Note: the PDK is modified. The flow below ran on IHP SG13G2 with a modified .lib file, in which the cells' delays, pin capacitances and power were randomly rescaled. The results are therefore not those of the original IHP SG13G2. The other PDK files (.lef, .gds, wire RC) are unchanged.

## config.mk

```make
export PLATFORM = ihp-sg13g2
export DESIGN_NAME = mem_port_arbiter
export DESIGN_NICKNAME = d
export VERILOG_FILES = /design/src/rtl/mem_arb_pkg.sv /design/src/rtl/arb_starve_cnt.sv /design/src/rtl/mem_port_arbiter.sv
export SDC_FILE = /design/constraint.sdc
export NUM_CORES = 1
export LEC_CHECK = 0
export ABC_AREA = 1
export BUFFER_PORTS_ARGS = -buffer_cell sg13g2_buf_2
export CAP_MARGIN = 5
export CORE_ASPECT_RATIO = 0.7
export CORE_UTILIZATION = 31
export CTS_BUF_LIST = sg13g2_buf_8
export DETAILED_ROUTE_END_ITERATION = 10
export GPL_TIMING_DRIVEN = 0
export LIB_FILES = /design/modified/sg13g2_stdcell_typ_1p20V_25C.lib
export PLACE_DENSITY = 0.95
export SYNTH_ARGS = -nofsm -noshare
export SYNTH_HDL_FRONTEND = slang
export SYNTH_HIERARCHICAL = 1
export SYNTH_SLANG_ARGS = --single-unit
export TNS_END_PERCENT = 100
```

## constraint.sdc

```tcl
create_clock -name clk -period 2.2 [get_ports clk]
set_input_delay 0.11 -clock clk [delete_from_list [all_inputs] [get_ports clk]]
set_output_delay 0.11 -clock clk [all_outputs]
set_load 0.02 [all_outputs]
```

## src/rtl/mem_arb_pkg.sv

```systemverilog
// Shared types and defaults for the unified memory port arbiter.
// Contents: owner_e tags the requester whose read data returns next cycle;
//           STARVE_MAX_DEF is the default fetch starvation limit.
package mem_arb_pkg;

  // Who owns the response coming back from the memory on the next cycle.
  typedef enum logic [1:0] {
    OWN_NONE = 2'd0,
    OWN_IF   = 2'd1,
    OWN_LS   = 2'd2
  } owner_e;

  // Consecutive denied fetch cycles tolerated before fetch is forced to win.
  localparam int unsigned STARVE_MAX_DEF = 4;

endpackage : mem_arb_pkg

```

## src/rtl/arb_starve_cnt.sv

```systemverilog
// Fetch starvation counter: counts consecutive cycles where fetch requests
// but is not granted, saturating at STARVE_MAX; o_force_if is raised while
// the count sits at the limit so that fetch wins the next contested cycle.
// Ports: clk/rst_n (async active-low), i_if_req, i_if_gnt in; o_force_if out.
module arb_starve_cnt #(
  parameter int unsigned STARVE_MAX = 4
) (
  input  logic clk,
  input  logic rst_n,
  input  logic i_if_req,
  input  logic i_if_gnt,
  output logic o_force_if
);

  localparam int unsigned  CW      = $clog2(STARVE_MAX + 1);
  localparam logic [CW-1:0] CNT_MAX = CW'(STARVE_MAX);

  logic [CW-1:0] r_cnt;

  // Any grant or a dropped request ends the starvation episode.
  always_ff @(posedge clk or negedge rst_n) begin
    if (!rst_n) begin
      r_cnt <= '0;
    end else if (!i_if_req || i_if_gnt) begin
      r_cnt <= '0;
    end else if (r_cnt != CNT_MAX) begin
      r_cnt <= r_cnt + 1'b1;
    end
  end

  assign o_force_if = (r_cnt == CNT_MAX);

endmodule : arb_starve_cnt

```

## src/rtl/mem_port_arbiter.sv

```systemverilog
// Shares one single-port synchronous memory between instruction fetch (IF)
// and load/store (LS). Grant is combinational (LS priority); the read
// response is steered to the owning requester one cycle after the grant.
// Ports: clk, reset (async active-low); if_* fetch port; ls_* load/store
// port; mem_* memory port (mem_rdata valid the cycle after a read strobe).
// Build option: define ARB_STARVE_GUARD_EN to let a fetch starved for
// STARVE_MAX consecutive cycles win the next contested cycle.
module mem_port_arbiter
  import mem_arb_pkg::*;
#(
  parameter int unsigned N          = 32,
  parameter int unsigned AW         = 32,
  parameter int unsigned STARVE_MAX = STARVE_MAX_DEF
) (
  input  logic          clk,
  input  logic          reset,
  // instruction fetch requester
  input  logic          if_req,
  input  logic [AW-1:0] if_addr,
  output logic          if_gnt,
  output logic          if_rvalid,
  output logic [N-1:0]  if_rdata,
  // load/store requester
  input  logic          ls_req,
  input  logic          ls_we,
  input  logic [AW-1:0] ls_addr,
  input  logic [N-1:0]  ls_wdata,
  output logic          ls_gnt,
  output logic          ls_rvalid,
  output logic [N-1:0]  ls_rdata,
  // memory port
  output logic          mem_en,
  output logic          mem_we,
  output logic [AW-1:0] mem_addr,
  output logic [N-1:0]  mem_wdata,
  input  logic [N-1:0]  mem_rdata
);

  if (STARVE_MAX < 1) begin : g_bad_starve_max
    $error("mem_port_arbiter: STARVE_MAX must be at least 1");
  end

  logic   w_force_if;
  logic   w_if_win;
  logic   w_ls_win;
  owner_e w_owner_nxt;
  owner_e r_owner;
  logic   r_ls_store;

  // ---------------------------------------------------------------------
  // Starvation guard
  // ---------------------------------------------------------------------
`ifdef ARB_STARVE_GUARD_EN
  arb_starve_cnt #(
    .STARVE_MAX (STARVE_MAX)
  ) u_starve_cnt (
    .clk        (clk),
    .rst_n      (reset),
    .i_if_req   (if_req),
    .i_if_gnt   (if_gnt),
    .o_force_if (w_force_if)
  );
`else
  assign w_force_if = 1'b0;
`endif

  // ---------------------------------------------------------------------
  // Grant: LS wins contention unless the guard forces IF. Grants are
  // gated with reset so nothing reaches the memory while reset is low.
  // ---------------------------------------------------------------------
  assign w_if_win = if_req & (~ls_req | w_force_if);
  assign w_ls_win = ls_req & ~w_if_win;

  assign if_gnt = reset & w_if_win;
  assign ls_gnt = reset & w_ls_win;

  // ---------------------------------------------------------------------
  // Memory port, driven from the winner in the same cycle
  // ---------------------------------------------------------------------
  assign mem_en = if_gnt | ls_gnt;
  assign mem_we = ls_gnt & ls_we;

  always_comb begin
    mem_addr = '0;
    if (ls_gnt) begin
      mem_addr = ls_addr;
    end else if (if_gnt) begin
      mem_addr = if_addr;
    end
  end

  assign mem_wdata = mem_we ? ls_wdata : '0;

  // ---------------------------------------------------------------------
  // Response owner: tracks the single access in flight. A new grant and
  // the previous cycle's response overlap freely since the memory
  // returns data in exactly one cycle.
  // ---------------------------------------------------------------------
  always_comb begin
    w_owner_nxt = OWN_NONE;
    if (if_gnt) begin
      w_owner_nxt = OWN_IF;
    end else if (ls_gnt) begin
      w_owner_nxt = OWN_LS;
    end
  end

  // Reset drops any outstanding response, so no rvalid follows release.
  always_ff @(posedge clk or negedge reset) begin
    if (!reset) begin
      r_owner    <= OWN_NONE;
      r_ls_store <= 1'b0;
    end else begin
      r_owner    <= w_owner_nxt;
      r_ls_store <= ls_gnt & ls_we;
    end
  end

  // ---------------------------------------------------------------------
  // Response steering; idle rdata outputs read 0. A store ack carries 0
  // rather than whatever stale data the memory holds on its output.
  // ---------------------------------------------------------------------
  assign if_rvalid = (r_owner == OWN_IF);
  assign ls_rvalid = (r_owner == OWN_LS);

  assign if_rdata = if_rvalid ? mem_rdata : '0;
  assign ls_rdata = (ls_rvalid && !r_ls_store) ? mem_rdata : '0;

endmodule : mem_port_arbiter

```

## ihp-sg13g2_excerpts/config.mk

```make
# From ihp-sg13g2/config.mk (excerpt)
# The design's config.mk overrides what is set with ?=.
export DONT_USE_CELLS += \
sg13g2_lgcp_1 \
sg13g2_sighold \
sg13g2_slgcp_1 \
sg13g2_dfrbp_2
export IO_PLACER_V ?= Metal2
export IO_PLACER_H ?= Metal3
export CORE_MARGIN ?= 17.5
export PLACE_DENSITY ?= 0.65
export MIN_ROUTING_LAYER    ?= Metal2
export MAX_ROUTING_LAYER    ?= Metal5
```

## ihp-sg13g2_excerpts/tech.lef

```lef
# From ihp-sg13g2/lef/sg13g2_tech.lef (excerpt)
LAYER Metal1
  TYPE ROUTING ;
  DIRECTION HORIZONTAL ;
  PITCH 0.42 ;
  WIDTH 0.16 ;
END Metal1
LAYER Metal2
  TYPE ROUTING ;
  DIRECTION VERTICAL ;
  PITCH 0.48 ;
  WIDTH 0.20 ;
END Metal2
LAYER Metal3
  TYPE ROUTING ;
  DIRECTION HORIZONTAL ;
  PITCH 0.42 ;
  WIDTH 0.20 ;
END Metal3
LAYER Metal4
  TYPE ROUTING ;
  DIRECTION VERTICAL ;
  PITCH 0.48 ;
  WIDTH 0.20 ;
END Metal4
LAYER Metal5
  TYPE ROUTING ;
  DIRECTION HORIZONTAL ;
  PITCH 0.42 ;
  WIDTH 0.20 ;
END Metal5
# From ihp-sg13g2/lef/sg13g2_stdcell.lef (excerpt)
SITE CoreSite
  CLASS CORE ;
  SIZE 0.48 BY 3.78 ;
END CoreSite
```

## ihp-sg13g2_excerpts/setRC.tcl

```tcl
# From ihp-sg13g2/setRC.tcl (excerpt)
# Resistance in kohm and capacitance in pF, per um of wire. Final timing uses extracted values instead.
set_layer_rc -layer Metal2 -resistance 2.53519E-03 -capacitance 1.69121E-04
set_layer_rc -layer Metal3 -resistance 1.54329E-03 -capacitance 1.82832E-04
set_layer_rc -layer Metal4 -resistance 6.31424E-04 -capacitance 1.66454E-04
set_layer_rc -layer Metal5 -resistance 6.84051E-04 -capacitance 8.57431E-05
set_wire_rc -signal -resistance 2.07259E-03 -capacitance 1.73072E-04
set_wire_rc -clock -resistance 2.48603E-03 -capacitance 1.44812E-04
```

## ihp-sg13g2_excerpts/modified/cells.lib

```liberty
/* Modified .lib (not the original IHP SG13G2 values) */
/* An excerpt, not the whole library; the values are the modified ones that the flow read. Cells:
   for some kinds of gate, the type with the most instances after synthesis. It also covers part of
   the worst setup path after layout. Delay tables are given for some arcs of that path, cut to the
   rows and columns near its slews and loads. The other tables are samples, cut to their first index
   points. Other cells, attributes and tables are omitted. */
/* /design/modified/sg13g2_stdcell_typ_1p20V_25C.lib (modified) */
library (sg13g2_stdcell_typ_1p20V_25C) {
  delay_model : table_lookup;
  capacitive_load_unit (1,pf);
  leakage_power_unit : "1pW";
  time_unit : "1ns";
  voltage_unit : "1V";
  input_threshold_pct_fall : 50;
  input_threshold_pct_rise : 50;
  nom_voltage : 1.2;
  output_threshold_pct_fall : 50;
  output_threshold_pct_rise : 50;
  slew_lower_threshold_pct_fall : 20;
  slew_lower_threshold_pct_rise : 20;
  slew_upper_threshold_pct_fall : 80;
  slew_upper_threshold_pct_rise : 80;
  power_lut_template (POWER_7x7ds1) {
    variable_1 : input_transition_time;
    variable_2 : total_output_net_capacitance;
  }
  lu_table_template (TIMING_DELAY_7x7ds1) {
    variable_1 : input_net_transition;
    variable_2 : total_output_net_capacitance;
  }
  cell (sg13g2_buf_1) {
    area : 7.2576;
    cell_leakage_power : 137.896;
    pin (X) {
      direction : "output";
      function : "A";
      timing () {
        related_pin : "A";
        timing_sense : positive_unate;
        timing_type : combinational;
        cell_fall (TIMING_DELAY_7x7ds1) {
          index_1 ("0.0186, 0.0966");
          index_2 ("0.001, 0.0234, 0.039");
          values ( \
            "0.0500634, 0.102496, 0.135635", \
            "0.0812072, 0.135029, 0.168231" \
          );
        }
      }
    }
    pin (A) {
      direction : "input";
      capacitance : 0.0028066;
    }
  }
  cell (sg13g2_buf_2) {
    area : 9.072;
    pin (X) {
      direction : "output";
      function : "A";
      timing () {
        related_pin : "A";
        timing_sense : positive_unate;
        timing_type : combinational;
        cell_rise (TIMING_DELAY_7x7ds1) {
          index_1 ("0.0186, 0.0966, 0.174");
          index_2 ("0.001, 0.0468");
          values ( \
            "0.0532649, 0.119892", \
            "0.088833, 0.156487", \
            "0.111846, 0.180908" \
          );
        }
        cell_fall (TIMING_DELAY_7x7ds1) {
          index_1 ("0.0186, 0.0966, 0.174");
          index_2 ("0.001, 0.0468, 0.078");
          values ( \
            "0.0579953, 0.11644, 0.149821", \
            "0.0924623, 0.152142, 0.185603", \
            "0.115123, 0.176612, 0.210219" \
          );
        }
      }
    }
    pin (A) {
      direction : "input";
      capacitance : 0.00324788;
    }
  }
  cell (sg13g2_dfrbpq_1) {
    area : 48.9888;
    cell_leakage_power : 760.669;
    pin (Q) {
      direction : "output";
      function : "IQ";
      timing () {
        related_pin : "CLK";
        timing_sense : non_unate;
        timing_type : rising_edge;
        cell_rise (TIMING_DELAY_7x7ds1) {
          index_1 ("0.0186, 0.0966, 0.174");
          index_2 ("0.001, 0.0234");
          values ( \
            "0.26573, 0.376645", \
            "0.329601, 0.441493", \
            "0.373238, 0.484925" \
          );
        }
      }
    }
    pin (CLK) {
      direction : "input";
      capacitance : 0.00332362;
    }
    pin (D) {
      direction : "input";
      capacitance : 0.00170354;
    }
    pin (RESET_B) {
      direction : "input";
      capacitance : 0.00610399;
    }
    ff (IQ,IQN) {
      clear : "RESET_B'";
      clocked_on : "CLK";
      next_state : "D";
    }
  }
  cell (sg13g2_inv_1) {
    area : 5.4432;
    cell_leakage_power : 69.3035;
    pin (Y) {
      direction : "output";
      function : "!(A)";
      internal_power () {
        related_pin : "A";
        rise_power (POWER_7x7ds1) {
          index_1 ("0.0186, 0.0966");
          index_2 ("0.001, 0.0234, 0.039");
          values ( \
            "0.000941389, 0.00121057, 0.00120687", \
            "0.00094111, 0.00106073, 0.00110826" \
          );
        }
      }
    }
    pin (A) {
      direction : "input";
      capacitance : 0.00326889;
    }
  }
  cell (sg13g2_inv_2) {
    area : 7.2576;
    pin (Y) {
      direction : "output";
      function : "!(A)";
      timing () {
        related_pin : "A";
        timing_sense : negative_unate;
        timing_type : combinational;
        cell_fall (TIMING_DELAY_7x7ds1) {
          index_1 ("0.0186, 0.0966, 0.174");
          index_2 ("0.001, 0.0468, 0.078");
          values ( \
            "0.0290687, 0.1204, 0.178342", \
            "0.0574864, 0.196978, 0.260467", \
            "0.0721765, 0.253999, 0.328628" \
          );
        }
      }
    }
    pin (A) {
      direction : "input";
      capacitance : 0.00646936;
    }
  }
  cell (sg13g2_nand2_1) {
    area : 7.2576;
    cell_leakage_power : 166.553;
    pin (Y) {
      direction : "output";
      function : "!(A*B)";
      internal_power () {
        related_pin : "B";
        rise_power (POWER_7x7ds1) {
          index_1 ("0.0186, 0.0966");
          index_2 ("0.001, 0.0234, 0.039");
          values ( \
            "0.00126598, 0.00136173, 0.00134571", \
            "0.00116697, 0.00127338, 0.00127676" \
          );
        }
      }
    }
    pin (A) {
      direction : "input";
      capacitance : 0.00337654;
    }
    pin (B) {
      direction : "input";
      capacitance : 0.0034844;
    }
  }
  cell (sg13g2_nand2b_1) {
    area : 9.072;
    pin (Y) {
      direction : "output";
      function : "!(!A_N*B)";
      timing () {
        related_pin : "B";
        timing_sense : negative_unate;
        timing_type : combinational;
        cell_fall (TIMING_DELAY_7x7ds1) {
          index_1 ("0.0966, 0.174, 0.3294");
          index_2 ("0.001, 0.0234, 0.039");
          values ( \
            "0.0893069, 0.24523, 0.339957", \
            "0.110122, 0.290293, 0.38974", \
            "0.137251, 0.364664, 0.476297" \
          );
        }
      }
    }
    pin (A_N) {
      direction : "input";
      capacitance : 0.00262335;
    }
    pin (B) {
      direction : "input";
      capacitance : 0.00353968;
    }
  }
  cell (sg13g2_nor2_1) {
    area : 7.2576;
    cell_leakage_power : 111.947;
    pin (Y) {
      direction : "output";
      function : "!(A+B)";
      timing () {
        related_pin : "B";
        timing_sense : negative_unate;
        timing_type : combinational;
        cell_rise (TIMING_DELAY_7x7ds1) {
          index_1 ("0.0186, 0.0966, 0.174");
          index_2 ("0.001, 0.0234");
          values ( \
            "0.0531656, 0.251826", \
            "0.0874775, 0.304782", \
            "0.106011, 0.354673" \
          );
        }
      }
      internal_power () {
        related_pin : "B";
        rise_power (POWER_7x7ds1) {
          index_1 ("0.0186, 0.0966");
          index_2 ("0.001, 0.0234");
          values ( \
            "0.00126675, 0.00150368", \
            "0.00121944, 0.00136004" \
          );
        }
      }
    }
    pin (A) {
      direction : "input";
      capacitance : 0.0035576;
    }
    pin (B) {
      direction : "input";
      capacitance : 0.0034153;
    }
  }
}
```

(results with the modified .lib)
---- Cells and area after synthesis, for the excerpt's cell types ----
cells by type
  library cell                  count  area of all instances (um2)
  nand2_1                       99     718.5
  nor2_1                        65     471.7
  inv_1                         35     190.5
  buf_1                         8      58.1
  buf_2                         7      63.5
  dfrbpq_1                      3      147.0
  inv_2                         2      14.5
  nand2b_1                      1      9.1
  types not in the excerpt (4)  37     422.8
  all cells                     257    2095.6

---- Slew, load and delay along the final worst setup path ----
With extracted wires. A load is pins plus wire; the timer also models wire resistance, so a delay can differ from the table's value at that load.
launch
  path kind ............................... reg2out
  clock arrival at the launching flip-flop .. 0.1122 ns
arcs
  library cell  timing arc  edge in and out  input wire delay (ns)  input transition (ns)  fanout  output load (pF)  cell delay (ns)  arrival at the output (ns)
  dfrbpq_1      CLK->Q      rise->rise       0.0000                 0.0175                 1       0.0068            0.2934           0.4056
  inv_2         A->Y        rise->fall       0.0000                 0.0645                 2       0.0082            0.0647           0.4704
  nor2_1        B->Y        fall->rise       0.0001                 0.0432                 2       0.0091            0.1380           0.6084
  nand2b_1      B->Y        rise->fall       0.0000                 0.1397                 1       0.0032            0.1172           0.7257
  buf_1         A->X        fall->fall       0.0000                 0.0664                 5       0.0246            0.1248           0.8505
  buf_2         A->X        fall->fall       0.0005                 0.0786                 3       0.0125            0.0994           0.9504
  buf_1         A->X        fall->fall       0.0000                 0.0313                 8       0.0381            0.1386           1.0890
  nor2_1        B->Y        fall->rise       0.0006                 0.1168                 1       0.0080            0.1628           1.2524
  buf_2         A->X        rise->rise       0.0001                 0.1434                 1       0.0252            0.1387           1.3912
end of the path
  arrival ................................. 1.3916 ns
  required time ........................... 2.0900 ns
  slack ................................... 0.6984 ns

(results with the modified .lib)
==> reports/results.txt <==
Status = complete, no violations
Die Span X = 133.3 um
Count of hold-fix buffers inserted at cts = 0
Endpoint required time on the critical path = 2.09 ns
Number of buffers inserted during clock tree synthesis = 3
Initial detailed-routing violation count = 156
Fraction of synthesized cell area in xor and xnor cells = 0%
Wire length of the first global-routing pass = 19350 um
# resized after CTS = 0
Arrival time of data at the critical path endpoint = 1.39 ns
Count of pins on the block boundary = 267
Clock group share of total power = 21.7%
Antenna violations before repair = 0
Core Footprint = 6292 sq um
Launching element type of the critical path = flip-flop
Avg Inst Size Synth = 8.154 sq um
Tightest hold margin = 0.2940 ns
Gate Count Post-Synth = 257
Number of max-slew violations in the final report = 0
Compound-gate portion of the synthesized area = 0%
Half-perimeter wire length after placement = 12940 um
Number of optimization iterations in the first detailed-route pass = 4
Post-layout net count = 676
Vias in the first global route = 2372
H-tree depth = 1
Most instantiated library cell after synthesis = sg13g2_nand2_1
Mean routed wirelength per cell = 25.75 um
Sequential cell area fraction in the yosys report = 7.013%
Number of tap cells added at floorplan = 0
Final hold violation count = 0
Slew @ Worst Pin = 0.2697 ns
Antenna violation net count after detailed routing = 0
Metal3 track demand over resource = 20.94%
Power density over the cells = 80.56 nW/um^2
Number of core rows = 17
Clock Sink Count = 3
Final period demand of the worst path = 1.502 ns
Endpoints failing setup = 0
Main combinational cell family by area after synthesis = simple AND/OR/NAND/NOR gates
Overall Power = 378.1 uW
Max-fanout violation count = 0
Fraction of final layout cells sized beyond drive strength 1 = 55.72%
Setup repair after global routing missed its margin = false
Maximum achievable frequency = 666.0 MHz
Post-Syn Nets = 390
Global routing usage summed across all routing layers = 12.91%
Gpl congestion = 0.6810
Crit path capture type = primary output
Pin count of the biggest net entering global routing = 9
Number of vias per cell after detailed routing = 4.568
Die Outline Area = 13830 sq um
Metal4 track demand over resource in global routing = 0.3070%
Number of register bits inferred by synthesis = 3
Power Internal = 184.9 uW
Maximum net fanout on the critical path = 8
Share of Yosys cell area claimed by the top area cell type = 34.29%
Clock-pin slew on the worst setup and hold paths = 0.02 ns
Commonest cells in the netlist = sg13g2_nand2_1 (99), sg13g2_nor2_1 (65), sg13g2_inv_1 (35), sg13g2_nor2b_2 (20), sg13g2_nor2b_1 (13)
Number of buffers inserted by port buffering = 266
Metal2 Resource Use GR = 31.72%
Total wirelength of the detailed-routed design = 13960 um
Top Usage Layer GRT = Metal2
Cell type with the largest total area after synthesis = sg13g2_nand2_1
Number of diodes = 0
CTS tree = done
Number of distinct standard cells referenced by the synthesized netlist = 12
Portion of netlist area occupied by mux cells = 0%
Fraction of power consumed by sequential logic = 13.7%
Root buffer cell = sg13g2_buf_8
Post CTS Setup Buffer Count = 0
Net Sw Power = 193.1 uW
Chip Height = 103.8 um
Effective utilization at floorplan = 33.30%
Post-synthesis share of cell area spent on and, or, nand and nor gates = 76.02%
Setup Crit Path Kind = reg2out
Vias after detailed routing = 2476
GRT Residual Overflow = 0
Path category of the worst min-delay check = in2async
Maximum number of buffers from clock root to sink = 2
Cell area after synthesis = 2096 sq um
Yosys warning count = 3
Top cells by area, synth = sg13g2_nand2_1 (34%), sg13g2_nor2_1 (23%), sg13g2_nor2b_2 (12%), sg13g2_inv_1 (9.1%), sg13g2_dfrbpq_1 (7.0%)
Final clock period utilization by the worst path = 68.25%
Number of violations of the max-capacitance limit = 0
Total DRC errors in the routed layout = 0
Switching power share of the total = 51.06%
Worst ir drop on vdd = 1242 uV
Relative area change from synthesis to final layout = 124.0%
Fraction of power consumed by combinational cells = 64.6%
Total negative slack for setup checks = 0 ns
Rel. slew slack = 89.24%
Post-synth top flop = sg13g2_dfrbpq_1
Final Core Density = 74.60%
Leakage power figure = 0.2033 uW
[worst max-delay path: stages (launching register included)]
cell             delay, ns
sg13g2_dfrbpq_1       0.29
sg13g2_inv_2          0.06
sg13g2_nor2_1         0.14
sg13g2_nand2b_1       0.12
sg13g2_buf_1          0.12
sg13g2_buf_2          0.10
sg13g2_buf_1          0.14
sg13g2_nor2_1         0.16
sg13g2_buf_2          0.14
[power groups by stage]
stage               combinational (uW)  clock [uW]  sequential (uW)
finish                             244        82.1             51.7
detailed placement                 242           0             52.0
floorplan                          120           0             52.0
CTS                                243        83.4             51.7
global placement                   229           0             52.0
global route                       265        88.2             51.9
[metrics by stage]
step | worst slack (ns) | area, sq um | std cells
2_1_floorplan | 0.8466 | 2096 | 257
3_3_place_gp | 0.9607 | 4509 | 523
3_5_place_dp | 0.7922 | 4618 | 538
4_1_cts | 0.6792 | 4694 | 542
5_1_grt | 0.5726 | 4694 | 542
6_report | 0.6984 | 4694 | 542
[final timing paths]
check                            from            to  depth (start not counted)
worst max-delay path       r_owner[1]  ls_rdata[17]                          8
worst min-delay path            reset    r_owner[1]                          1
max in group asynchronous       reset    r_ls_store                          1
min in group clk               ls_req    r_owner[1]                          4
[registers in the layout, summed over array words and instances (netlist names)]
signal / count
r_ls_store: 1
r_owner: 2
[cell families (layout without fill, tap and decap cells)]
logic type,after synthesis,after routing
simple gates,200,200
buf+inv,54,339
flops,3,3
[per-layer routing]
metal,share of wire [%],wire (um)
Metal2,50,6944
Metal3,48,6635
Metal4,2.7,377
Metal5,0,0
[layout by cell type, fill, tap and decap left out, drive strengths merged]
| cell | netlist | routed |
|---|---|---|
| buf | 17 | 301 |
| dfrbpq | 3 | 3 |
| inv | 37 | 38 |
| nand2 | 101 | 101 |
| nand2b | 1 | 1 |
| nor2 | 65 | 65 |
| nor2b | 33 | 33 |
[cell type report]
cell class,instances,area (sq um)
timing repair buffer,281,2522
fill,321,1598
multi-input combinational,200,1593
inverter,37,205.0
buffer,17,150.6
sequential,3,147.0
clock buffer,3,70.76
clock inverter,1,5.443
Power figures use the tool's default switching activity.
